### src/rtl/addsub_iter.sv
// Multi-cycle two's-complement adder/subtractor: CHUNK bits per cycle, carry rippled through a register.
// Optional signed saturation when ADDSUB_ITER_SAT_EN is defined.
module addsub_iter #(
  parameter int WIDTH = 32,
  parameter int CHUNK = 8
) (
  input  logic             clk,
  input  logic             rst,
  input  logic             in_valid,
  output logic             in_ready,
  input  logic [WIDTH-1:0] a,
  input  logic [WIDTH-1:0] b,
  input  logic             sub,
  output logic             out_valid,
  input  logic             out_ready,
  output logic [WIDTH-1:0] sum,
  output logic             cout,
  output logic             ovf,
  output logic             zero,
  output logic             neg
);
  localparam int NCH = WIDTH / CHUNK;
  localparam int CW  = (NCH > 1) ? $clog2(NCH) : 1;
  localparam logic [CW-1:0] LAST = CW'(NCH - 1);

  typedef enum logic [1:0] {IDLE, RUN, DONE} state_t;

  state_t           state_q, state_d;
  logic [WIDTH-1:0] a_q, a_d, b_q, b_d, acc_q, acc_d, sum_q, sum_d;
  logic [CW-1:0]    cnt_q, cnt_d;
  logic             cy_q, cy_d, cout_q, cout_d, ovf_q, ovf_d, zero_q, zero_d, neg_q, neg_d;

  logic [CHUNK:0]   c_sum;
  logic [WIDTH-1:0] acc_nx, res;
  logic             c_msb, ovf_nx;

  always_comb begin
    state_d = state_q;
    a_d     = a_q;
    b_d     = b_q;
    acc_d   = acc_q;
    cnt_d   = cnt_q;
    cy_d    = cy_q;
    sum_d   = sum_q;
    cout_d  = cout_q;
    ovf_d   = ovf_q;
    zero_d  = zero_q;
    neg_d   = neg_q;

    c_sum  = {1'b0, a_q[CHUNK-1:0]} + {1'b0, b_q[CHUNK-1:0]} + {{CHUNK{1'b0}}, cy_q};
    // New chunk enters at the top; after NCH chunks the accumulator holds the full result.
    acc_nx = WIDTH'({c_sum[CHUNK-1:0], acc_q} >> CHUNK);
    // On the last chunk, bit CHUNK-1 is the word MSB; recover the carry into it.
    c_msb  = c_sum[CHUNK-1] ^ a_q[CHUNK-1] ^ b_q[CHUNK-1];
    ovf_nx = c_msb ^ c_sum[CHUNK];
    res    = acc_nx;
`ifdef ADDSUB_ITER_SAT_EN
    if (ovf_nx)
      res = a_q[CHUNK-1] ? {1'b1, {(WIDTH-1){1'b0}}} : {1'b0, {(WIDTH-1){1'b1}}};
`endif

    case (state_q)
      IDLE: begin
        if (in_valid) begin
          a_d     = a;
          b_d     = b ^ {WIDTH{sub}};
          cy_d    = sub;
          cnt_d   = '0;
          state_d = RUN;
        end
      end
      RUN: begin
        a_d   = a_q >> CHUNK;
        b_d   = b_q >> CHUNK;
        acc_d = acc_nx;
        cy_d  = c_sum[CHUNK];
        cnt_d = cnt_q + CW'(1);
        if (cnt_q == LAST) begin
          sum_d   = res;
          cout_d  = c_sum[CHUNK];
          ovf_d   = ovf_nx;
          zero_d  = (res == '0);
          neg_d   = res[WIDTH-1];
          state_d = DONE;
        end
      end
      DONE: begin
        if (out_ready) state_d = IDLE;
      end
      default: state_d = IDLE;
    endcase
  end

  always_ff @(posedge clk or posedge rst) begin
    if (rst) begin
      state_q <= IDLE;
      a_q     <= '0;
      b_q     <= '0;
      acc_q   <= '0;
      cnt_q   <= '0;
      cy_q    <= 1'b0;
      sum_q   <= '0;
      cout_q  <= 1'b0;
      ovf_q   <= 1'b0;
      zero_q  <= 1'b0;
      neg_q   <= 1'b0;
    end else begin
      state_q <= state_d;
      a_q     <= a_d;
      b_q     <= b_d;
      acc_q   <= acc_d;
      cnt_q   <= cnt_d;
      cy_q    <= cy_d;
      sum_q   <= sum_d;
      cout_q  <= cout_d;
      ovf_q   <= ovf_d;
      zero_q  <= zero_d;
      neg_q   <= neg_d;
    end
  end

  assign in_ready  = (state_q == IDLE);
  assign out_valid = (state_q == DONE);
  assign sum       = sum_q;
  assign cout      = cout_q;
  assign ovf       = ovf_q;
  assign zero      = zero_q;
  assign neg       = neg_q;
endmodule

### config.mk
export PLATFORM = ihp-sg13g2
export DESIGN_NAME = addsub_iter
export DESIGN_NICKNAME = d
export VERILOG_FILES = /design/src/rtl/addsub_iter.sv
export SDC_FILE = /design/constraint.sdc
export NUM_CORES = 1
export LEC_CHECK = 0
export ABC_AREA = 1
export BUFFER_PORTS_ARGS = -buffer_cell sg13g2_buf_2
export CORE_MARGIN = 25
export CORE_UTILIZATION = 45
export CTS_CLUSTER_DIAMETER = 120
export DETAILED_ROUTE_END_ITERATION = 10
export PLACE_DENSITY_LB_ADDON = 0.08
export REMOVE_ABC_BUFFERS = 1
export SLEW_MARGIN = 0
export SYNTH_ARGS = -nofsm -noshare
export SYNTH_HDL_FRONTEND = slang
export SYNTH_SLANG_ARGS = --single-unit
### constraint.sdc
create_clock -name clk -period 3.82 [get_ports clk]
set_input_delay 0.764 -clock clk [delete_from_list [all_inputs] [get_ports clk]]
set_output_delay 0.764 -clock clk [all_outputs]
set_load 0.01 [all_outputs]
-- After elaboration in Yosys (flattened, before gate mapping)
Cells that the tools add are included.
- register bits: 137
- input bits: 69
- output and inout bits: 38
- logic and storage cells: 42
- $add $sub $neg: 3
- equal/unequal tests: 6
- mux-type cells: 12
- bitwise operators: 4
- reductions and logical operators: 6
- operator list (operator ; number):
    $pmux 32 s2 ; 2
    $mux 32 ; 2
    $logic_not 32->1 ; 1
    $xor 32x32->32 ; 1
    $add 8x8->9 ; 1
    $add 9x1->9 ; 1
    $mux 2 ; 4
    $pmux 2 s3 ; 1
    $eq 2x2->1 const B ; 2
    $ne 2x2->1 const B ; 2
    $pmux 2 s2 ; 1
    $reduce_and 2->1 ; 2
    $reduce_and 3->1 ; 1
    $xor 1x1->1 ; 3
    $add 2x1->2 const B ; 1
    $eq 2x1->1 const B ; 1
    $logic_not 2->1 ; 1
    $ne 2x1->1 const B ; 1
    $pmux 1 s2 ; 1
    $reduce_bool 2->1 ; 1
    $mux 1 ; 1

-- Depth between registers and ports, before layout
Gate-level depths: netlist (run 1).
- word-level depth: 5
- depth in mapped cells: 18
- depth with buffers taken out: 18

-- Least setup slack after synthesis (run 1)
Ideal clock, no wire load.
- path type: input port to flip-flop
- start point: input port sub
- end point: register b_q[10]
- setup time: 0.130 ns
- arrival: 1.495 ns
- required time: 3.690 ns
- path slack: 2.195 ns
- cell stages on the path: 5
- buffers on the path: 2
- cells stage by stage: buf_1 buf_1 xor2_1 o21ai_1 o21ai_1
- cells in the longest elaborated chain, start to end: 3
- RTL lines (item ; line ; text):
    start: declaration ; 13 ; input logic sub,
    $xor 32x32->32 ; 66 ; b_d = b ^ {WIDTH{sub}};
    $mux 32 ; 64 ; if (in_valid) begin
    $pmux 32 s2 ; 62 ; case (state_q)
    end signal: assignment ; 98 ; b_q <= '0;
    end signal: assignment ; 110 ; b_q <= b_d;
    end: declaration ; 29 ; logic [WIDTH-1:0] a_q, a_d, b_q, b_d, acc_q, acc_d, sum_q, sum_d;
No other way between the ends. The select of a mux whose other input is x is not followed.
A chain may end at the register's enable or synchronous reset.

-- Final worst setup path (run 1)
- start point: register state_q[0]
- end point: register acc_q[10]
- cells in the longest elaborated chain, start to end: 1
- RTL lines (item ; line ; text):
    start: declaration ; 28 ; state_t state_q, state_d;
    start signal: assignment ; 108 ; state_q <= state_d;
    $eq 2x1->1 ; 62 ;
    end signal: assignment ; 99 ; acc_q <= '0;
    end signal: assignment ; 111 ; acc_q <= acc_d;
    end: declaration ; 29 ;
No other way between the ends.

==> results.py, run 1 <==
metrics = {
    "min_path": {
        "min_from": "a_q[23]$_DFFE_PP0P_",
        "hold_path_class": "flop to flop",
    },
    "clocking": {
        "htreeDepth": 5,
        "clk_pin_slew_ns": 0.02,
        "hold_buffers": 0,
        "ctsLongestPathBuffers": 3,
        "numClockSinks": 128,
        "cts_resized": 0,
        "cts_tree": "done",
        "cts_made_buffers": 49,
        "cts_setup_buffers": 0,
        "cts_root_buffer": "buf_8",
        "worstSkewPairLatency_ns": 0.37,
    },
    "timing": {
        "fin_skew_ns": 0.007896,
        "drv_fanout": 1,
        "finalCritPeriodShare_pct": 51.42,
        "fmaxAchievable_mhz": 509.1,
        "hold_viol_final": 0,
        "hold_slack_ns": 0.2951,
        "setup_viol": 0,
        "finalCriticalPeriod_ns": 1.964,
        "drv_slew": 0,
        "grt_setup_unrepaired": "no",
        "maxSlewHeadroom_pct": 86.32,
        "worst_slew_pin_slew_ns": 0.3430,
    },
    "routing": {
        "drtPass1Iterations": 4,
        "drc": 0,
        "wl_metal2_um": 11290,
        "vias": 4850,
        "dr_wl_metal3_um": 9339,
        "dr_wl_metal4_um": 185,
        "ant_nets": 0,
        "wire_per_inst_um": 24.51,
        "drtIter0Drc": 268,
        "vias_per_cell": 5.713,
        "drt_wl_total_um": 20810,
    },
    "finish": {
        "mostFrequentLayoutCells": "139 x o21ai_1, 128 x dfrbpq_1, 106 x buf_2",
        "multi_input_area_um2": 3915,
        "final_area_um2": 13590,
        "area_growth_syn_to_layout_pct": 24.69,
        "regArea_um2": 6271,
        "fill_cells": 1284,
        "finalNetCount": 920,
        "layout-drive-gt1-share_pct": 19.67,
        "final_common_cell": "o21ai_1",
        "n_antenna_cell": 0,
    },
    "logic_synthesis": {
        "synth-seq-cells": 128,
        "syn_inst": 663,
        "syn-cell-area_um2": 10900,
        "yosys-top-cells-area": "dfrbpq_1 58%, o21ai_1 12%, xor2_1 5.2%",
        "ys.flop_type": "dfrbpq_1",
        "avgSynthCellArea_um2": 16.44,
        "synth_top_area_cell": "dfrbpq_1",
        "synth_top_area_share_pct": 57.53,
        "ys_warn_count": 1,
        "ys_types": 22,
        "synth-seq-area-share_pct": 57.53,
    },
    "die": {
        "die_w_um": 205.6,
        "ios": 107,
        "std_cell_rows": 40,
        "taps": 0,
        "start_util_pct": 46.49,
        "coreArea_um2": 23440,
        "die_h_um": 205.6,
        "dieArea_um2": 42280,
    },
    "setup_path": {
        "worstSetupPathType": "flop to flop",
        "startpoint": "state_q[0]$_DFFE_PP0P_",
        "critPathBufInv": 8,
        "slowest_stage": "buf_1",
        "crit_fanout": 8,
        "crit_chain": "inv_1 > nor2_2 > buf_1 > buf_1 > buf_1 > buf_1 > buf_1 > buf_1 > buf_1 > nand2_1 > o21ai_1",
        "crit_arrival_ns": 2.20,
        "reg2reg_from": "state_q[0]$_DFFE_PP0P_",
        "cp_common_cell": "buf_1",
        "crit_family": "buffers and inverters",
        "critical_path_required_ns": 4.06,
        "worstSetupEndpointType": "flop",
        "start_kind": "flop",
        "max_stage_delay_ns": 0.21,
    },
    "grt": {
        "antenna_found_initial": 0,
        "globalRouteOverflowTotal": 0,
        "grt_pass1_vias": 5126,
        "grt_pass1_wl_um": 32890,
        "grt_max_degree": 17,
        "track_usage_pct": 6.737,
    },
    "run_status": {
        "run_status": "finished with violations",
        "violations": "fanout limit",
    },
    "power": {
        "power_density_nw_per_um2": 466.6,
        "peakVddDrop_v": 0.004804,
        "p_leak_uw": 0.7078,
    },
    "placement": {
        "place_area_um2": 12090,
        "gp_congestion": 0.5081,
        "post-dp-hpwl_um": 15960,
        "port_buffers": 106,
    },
    "job": {
        "timing.max_cap.violations": 0,
    },
}
[state kept, by name, summed over array words and instances (netlist names)]
register  cells
a_q          32
b_q          32
sum          32
acc_q        24
cnt_q         2
state_q       2
cout          1
cy_q          1
ovf           1
zero          1
[path summary, 6_finish.rpt]
check / endpoint / slack (ns) / cells past startpoint
min in group asynchronous: sum[18]$_DFFE_PP0P_ / 0.64 / 2
min: a_q[23]$_DFFE_PP0P_ / 0.30 / 2
max: acc_q[10]$_DFFE_PP0P_ / 1.86 / 11
max reg2reg: acc_q[10]$_DFFE_PP0P_ / 1.86 / 11
min reg2reg: a_q[23]$_DFFE_PP0P_ / 0.30 / 2
max in group asynchronous: b_q[30]$_DFFE_PP0P_ / 2.27 / 6
[synth_stat cells (2+ instances only)]
master / count
o21ai_1: 139
xor2_1: 39
nor3_1: 3
dfrbpq_1: 128
nor4_1: 5
nand2_2: 7
mux2_1: 8
nand2_1: 68
nand3_1: 7
nor2_1: 52
nand2b_1: 18
nor2b_1: 2
xnor2_1: 3
buf_1: 40
a21oi_1: 61
inv_2: 2
nor2_2: 2
inv_1: 75
[metal layers]
layer	part of all wire, %	global-route usage [%]
Metal3	45	10.83
Metal5	0	0
Metal4	0.89	0.1252
Metal2	54	16.61
[tightest hold or removal path: stages (launching register included)]
cell,delay (ns)
dfrbpq_1,0.16
inv_1,0.04
a21oi_1,0.05
[final cells by class]
type	count	area share [%]
clock buffers	49	11.07
flip-flops and latches	128	46.14
repair buffers	177	10.87
multi-input cells	418	28.81
inverters	77	3.111
[where the power goes]
part           internal, uW  switching (uW)  total (uW)
clock network          1240             484        1720
registers              2710             202        2910
logic                   657            1050        1700
total                  4610            1730        6340
[per-stage QoR]
step	power, uW	TNS (ns)	setup slack [ns]	util, %	instances
finish	6340	0	1.856	57.97	849
CTS	6396	0	1.856	57.97	849
detailed placement	4649	0	1.729	51.56	800
floorplan	4083	-0.2564	-0.2564	-	623
global route	6736	0	1.640	57.97	849
global placement	4611	0	1.808	51.56	800
[cells by family after synthesis]
kind of cell	count (synthesis)	synth area share, %
flip-flops	128	57.53
multiplexers	8	1.332
AND/OR/NAND/NOR	167	12.25
AO/OA/AOI/OAI	201	16.75
buffers and inverters	117	6.542
XOR/XNOR	42	5.593
No activity file was read; power rests on OpenSTA's default activity.
==> run 2: changes to the inputs <==
==> constraint.sdc (replaced) <==
create_clock -name clk -period 2 [get_ports clk]
set_input_delay 0.4 -clock clk [delete_from_list [all_inputs] [get_ports clk]]
set_output_delay 0.4 -clock clk [all_outputs]
set_load 0.01 [all_outputs]
==> run 2 against run 1 <==
Compared with the run above: the flow still finishes with violations (fanout limit); maximum frequency up 22%; first-iteration DRC count down 18%; clock-buffer cell count unchanged; combinational power up 98%; final cell count up 1.2%; clock power up 91%; critical endpoint is now zero$_DFFE_PP0P_.
==> results.py, run 2 (same netlist as run 1, synthesis figures left out) <==
metrics = {
    "run_status": {
        "run_status": "finished with violations",
        "violations": "fanout limit",
    },
    "clocking": {
        "cts_tree": "done",
        "numClockSinks": 128,
        "cts_resized": 0,
        "clk_pin_slew_ns": 0.02,
        "cts_setup_buffers": 0,
        "cts_made_buffers": 49,
        "ctsLongestPathBuffers": 3,
        "cts_root_buffer": "buf_8",
        "hold_buffers": 0,
        "htreeDepth": 5,
        "worstSkewPairLatency_ns": 0.36,
    },
    "die": {
        "die_w_um": 205.6,
        "coreArea_um2": 23440,
        "std_cell_rows": 40,
        "dieArea_um2": 42280,
        "die_h_um": 205.6,
        "taps": 0,
        "start_util_pct": 46.49,
        "ios": 107,
    },
    "finish": {
        "area_growth_syn_to_layout_pct": 25.57,
        "n_antenna_cell": 0,
        "finalNetCount": 930,
        "final_common_cell": "o21ai_1",
        "layout-drive-gt1-share_pct": 20.26,
        "final_cells": 859,
        "finalCoreUtilization_pct": 58.38,
        "mostFrequentLayoutCells": "139 x o21ai_1, 128 x dfrbpq_1, 111 x buf_2",
        "final_area_um2": 13690,
    },
    "power": {
        "p_leak_uw": 0.7046,
        "power_density_nw_per_um2": 894.2,
        "peakVddDrop_v": 0.01139,
    },
    "routing": {
        "dr_wl_metal3_um": 9607,
        "ant_nets": 0,
        "drt_wl_total_um": 21460,
        "vias_per_cell": 5.693,
        "wire_per_inst_um": 24.98,
        "dr_wl_metal4_um": 108,
        "drtPass1Iterations": 4,
        "drtIter0Drc": 220,
        "wl_metal2_um": 11740,
        "drc": 0,
        "vias": 4890,
    },
    "grt": {
        "grt_pass1_wl_um": 33870,
        "track_usage_pct": 6.932,
        "grt_max_degree": 17,
        "antenna_found_initial": 0,
        "grt_pass1_vias": 5277,
        "globalRouteOverflowTotal": 0,
    },
    "placement": {
        "post-dp-hpwl_um": 16560,
        "placedCellCount": 810,
        "port_buffers": 106,
        "place_area_um2": 12180,
        "gp_congestion": 0.5090,
    },
    "timing": {
        "finalCritPeriodShare_pct": 80.25,
        "finalCriticalPeriod_ns": 1.605,
        "drv_slew": 0,
        "worst_slew_pin_slew_ns": 0.3013,
        "fmaxAchievable_mhz": 623.0,
        "maxSlewHeadroom_pct": 87.99,
        "hold_viol_final": 0,
        "grt_setup_unrepaired": "no",
        "fin_skew_ns": 0.005310,
        "hold_slack_ns": 0.2047,
        "drv_fanout": 1,
        "setup_viol": 0,
    },
    "min_path": {
        "hold_path_class": "primary input to flop",
    },
    "setup_path": {
        "critical_path_required_ns": 2.25,
        "start_kind": "flop",
        "crit_fanout": 8,
        "crit_arrival_ns": 1.85,
        "worstSetupEndpointType": "flop",
        "worstSetupPathType": "flop to flop",
    },
    "job": {
        "timing.max_cap.violations": 0,
    },
}
## run 2: cell count changes in the layout (fill, tap and decap cells not counted), sizes merged
cell	delta
buf	+10
## run 2: per-layer routing
layer / vias to the layer above / track usage [%] / share of wire (%)
Metal3: 29 / 11.12 / 45
Metal2: 2198 / 17.25 / 55
Metal1: 2663 / - / -
Metal4: 0 / 0 / 0.50
Metal5: - / 0 / 0
## run 2: final timing paths
check	start	to	slack [ns]	cells after the start
max	state_q[0]$_DFFE_PP0P_	zero$_DFFE_PP0P_	0.39	14
min	a[25]	a_q[25]$_DFFE_PP0P_	0.20	3
max reg2reg	state_q[0]$_DFFE_PP0P_	zero$_DFFE_PP0P_	0.39	14
min reg2reg	a_q[22]$_DFFE_PP0P_	a_q[22]$_DFFE_PP0P_	0.29	2
max in group asynchronous	rst	sum[4]$_DFFE_PP0P_	1.09	5
min in group asynchronous	rst	acc_q[19]$_DFFE_PP0P_	0.49	3
## run 2: final cells by class
class | instances | area, um^2
clock buffer | 49 | 1504
fill | 1252 | 9756
inverter | 77 | 422.8
multi-input combinational | 418 | 3915
sequential | 128 | 6271
timing repair buffer | 187 | 1573
## run 2: worst max-delay path, stage by stage (launching register included)
cell and delay [ns]:
dfrbpq_1 0.19, inv_1 0.07, nor2_2 0.07, inv_2 0.09, nor3_2 0.25, inv_2 0.14
nor2_2 0.08, nand3_1 0.07, nor2_1 0.07, nand3_1 0.08, nor3_1 0.10, nand2b_1 0.07
nor3_1 0.10, nand2_1 0.07, nand2_1 0.03
## run 2: report_power, final
group / total, uW / internal (uW) / switching, uW
registers: 5580 / 5180 / 399
logic: 3370 / 1290 / 2080
clock network: 3290 / 2360 / 923
## run 2: metrics by stage
stage	power [uW]	setup slack [ns]	TNS (ns)
floorplan	7798	-2.076	-195.85
CTS	12330	0.3744	0
finish	12240	0.3949	0
detailed placement	8995	0.3792	0
global route	12950	0.2153	0
global placement	8899	0.4710	0
==> run 3: changes to the inputs <==
==> constraint.sdc (replaced) <==
create_clock -name clk -period 1.3 [get_ports clk]
set_input_delay 0.26 -clock clk [delete_from_list [all_inputs] [get_ports clk]]
set_output_delay 0.26 -clock clk [all_outputs]
set_load 0.01 [all_outputs]
==> run 3 against run 2 <==
Compared with the run above: the run still ends with fanout limit unresolved; maximum frequency grew 24%; die area is the same; via count grew 0.86%; register-to-register slack lost 0.39 ns; clock-buffer cell count is the same; setup slack lost 0.39 ns; sequential cell count is the same; sequential share of layout area shrank 1.5 points; non-clock buffer count grew 36; critical path type unchanged.
==> results.py, run 3 (same netlist as run 1, synthesis figures left out) <==
metrics = {
    "grt": {
        "grt_max_degree": 17,
        "antenna_found_initial": 0,
        "track_usage_pct": 6.852,
        "grt_pass1_vias": 5270,
        "grt_pass1_wl_um": 33290,
        "globalRouteOverflowTotal": 0,
    },
    "finish": {
        "finalNetCount": 966,
        "mostFrequentLayoutCells": "139 x o21ai_1, 132 x buf_2, 125 x dfrbpq_1",
        "fill_cells": 1257,
        "n_antenna_cell": 0,
        "layout-drive-gt1-share_pct": 24.47,
        "area_growth_syn_to_layout_pct": 30.00,
        "finalCoreUtilization_pct": 60.44,
        "multi_input_area_um2": 3948,
        "final_common_cell": "o21ai_1",
        "regArea_um2": 6276,
    },
    "clocking": {
        "cts_tree": "done",
        "ctsLongestPathBuffers": 3,
        "clk_pin_slew_ns": 0.02,
        "numClockSinks": 128,
        "htreeDepth": 5,
        "worstSkewPairLatency_ns": 0.37,
        "cts_root_buffer": "buf_8",
        "hold_buffers": 0,
        "cts_made_buffers": 49,
    },
    "routing": {
        "drtPass1Iterations": 4,
        "drtIter0Drc": 181,
        "vias_per_cell": 5.511,
        "wire_per_inst_um": 23.76,
        "drc": 0,
        "ant_nets": 0,
        "drt_wl_total_um": 21260,
        "vias": 4932,
    },
    "timing": {
        "hold_slack_ns": 0.06212,
        "finalCritPeriodShare_pct": 99.68,
        "worst_slew_pin_slew_ns": 0.3387,
        "drv_fanout": 1,
        "hold_viol_final": 0,
        "fmaxAchievable_mhz": 771.7,
        "finalCriticalPeriod_ns": 1.296,
        "drv_slew": 0,
        "maxSlewHeadroom_pct": 86.49,
        "tns_ns": 0,
        "fin_skew_ns": 0.006286,
        "setup_viol": 0,
        "grt_setup_unrepaired": "yes",
        "fin_ws_ns": 0.004213,
    },
    "setup_path": {
        "critical_path_required_ns": 1.55,
        "crit_arrival_ns": 1.54,
        "worstSetupPathType": "flop to flop",
        "worstSetupEndpointType": "flop",
        "start_kind": "flop",
        "crit_fanout": 2,
    },
    "power": {
        "power_density_nw_per_um2": 1358,
        "p_leak_uw": 0.6803,
        "total_power_uw": 19230,
        "peakVddDrop_v": 0.04248,
    },
    "die": {
        "start_util_pct": 46.49,
        "die_h_um": 205.6,
        "die_w_um": 205.6,
        "coreArea_um2": 23440,
        "ios": 107,
        "std_cell_rows": 40,
        "taps": 0,
        "dieArea_um2": 42280,
    },
    "job": {
        "timing.max_cap.violations": 0,
    },
    "placement": {
        "gp_congestion": 0.5059,
        "dpl_worst_slack_ns": -0.04875,
        "port_buffers": 106,
        "post-dp-hpwl_um": 16540,
    },
    "run_status": {
        "run_status": "finished with violations",
        "violations": "fanout limit",
    },
    "min_path": {
        "hold_path_class": "primary input to flop",
    },
}
## run 3: cell types whose count changed in the layout (fill, tap and decap cells not counted), sizes merged
cell  change
buf      +36
## run 3: path summary, 6_finish.rpt
path	startpoint	end	slack [ns]	depth (start not counted)
worst min register to register	ovf$_DFFE_PP0P_	ovf$_DFFE_PP0P_	0.29	2
worst max-delay path	state_q[0]$_DFFE_PP0P_	zero$_DFFE_PP0P_	0.004	14
max in group asynchronous	rst	a_q[11]$_DFFE_PP0P_	0.64	4
min in group asynchronous	rst	b_q[2]$_DFFE_PP0P_	0.26	2
worst max register to register	state_q[0]$_DFFE_PP0P_	zero$_DFFE_PP0P_	0.004	14
worst min-delay path	a[29]	a_q[29]$_DFFE_PP0P_	0.06	3
## run 3: critical path, stage by stage, from the launching register on
cell,delay [ns]
dfrbpq_1,0.18
inv_1,0.05
nor2_2,0.06
inv_2,0.04
nor3_2,0.12
inv_2,0.06
nor2_2,0.06
nand3_1,0.07
nor2_1,0.08
nand3_1,0.09
nor3_2,0.08
nand2b_1,0.09
nor3_2,0.10
nand2_1,0.07
nand2_1,0.03
## run 3: metrics by stage
step,cells,cell area (um^2)
global route,895,14170
floorplan,623,10610
global placement,845,12560
CTS,894,14080
finish,895,14170
detailed placement,845,12560
## run 3: power by group
group / internal (uW) / switching (uW)
logic: 2350 / 3290
clock network: 3640 / 1410
registers: 7980 / 571
## run 3: final cells by class
| class | instances | area share (%) |
|---|---|---|
| Multi-Input combinational cell | 418 | 27.87 |
| Timing Repair Buffer | 223 | 14.21 |
| Sequential cell | 128 | 44.30 |
| Inverter | 77 | 3.009 |
| Clock buffer | 49 | 10.62 |
## run 3: timing repair
item / in CTS / in global routing
cloned: 0 / 0
endpoints found under the setup margin: 8 / 40
endpoints found under the hold margin: 0 / 0
pin swaps: 4 / 6
resized for setup: 4 / 25
setup buffers: 0 / 1
## run 3: metal layers
metal / up-vias / wire length [um] / GRT usage, %
Metal2: 2146 / 11630 / 16.85
Metal3: 46 / 9340 / 11.15
Metal5: - / 0 / 0
Metal1: 2740 / - / -
Metal4: 0 / 288 / 0
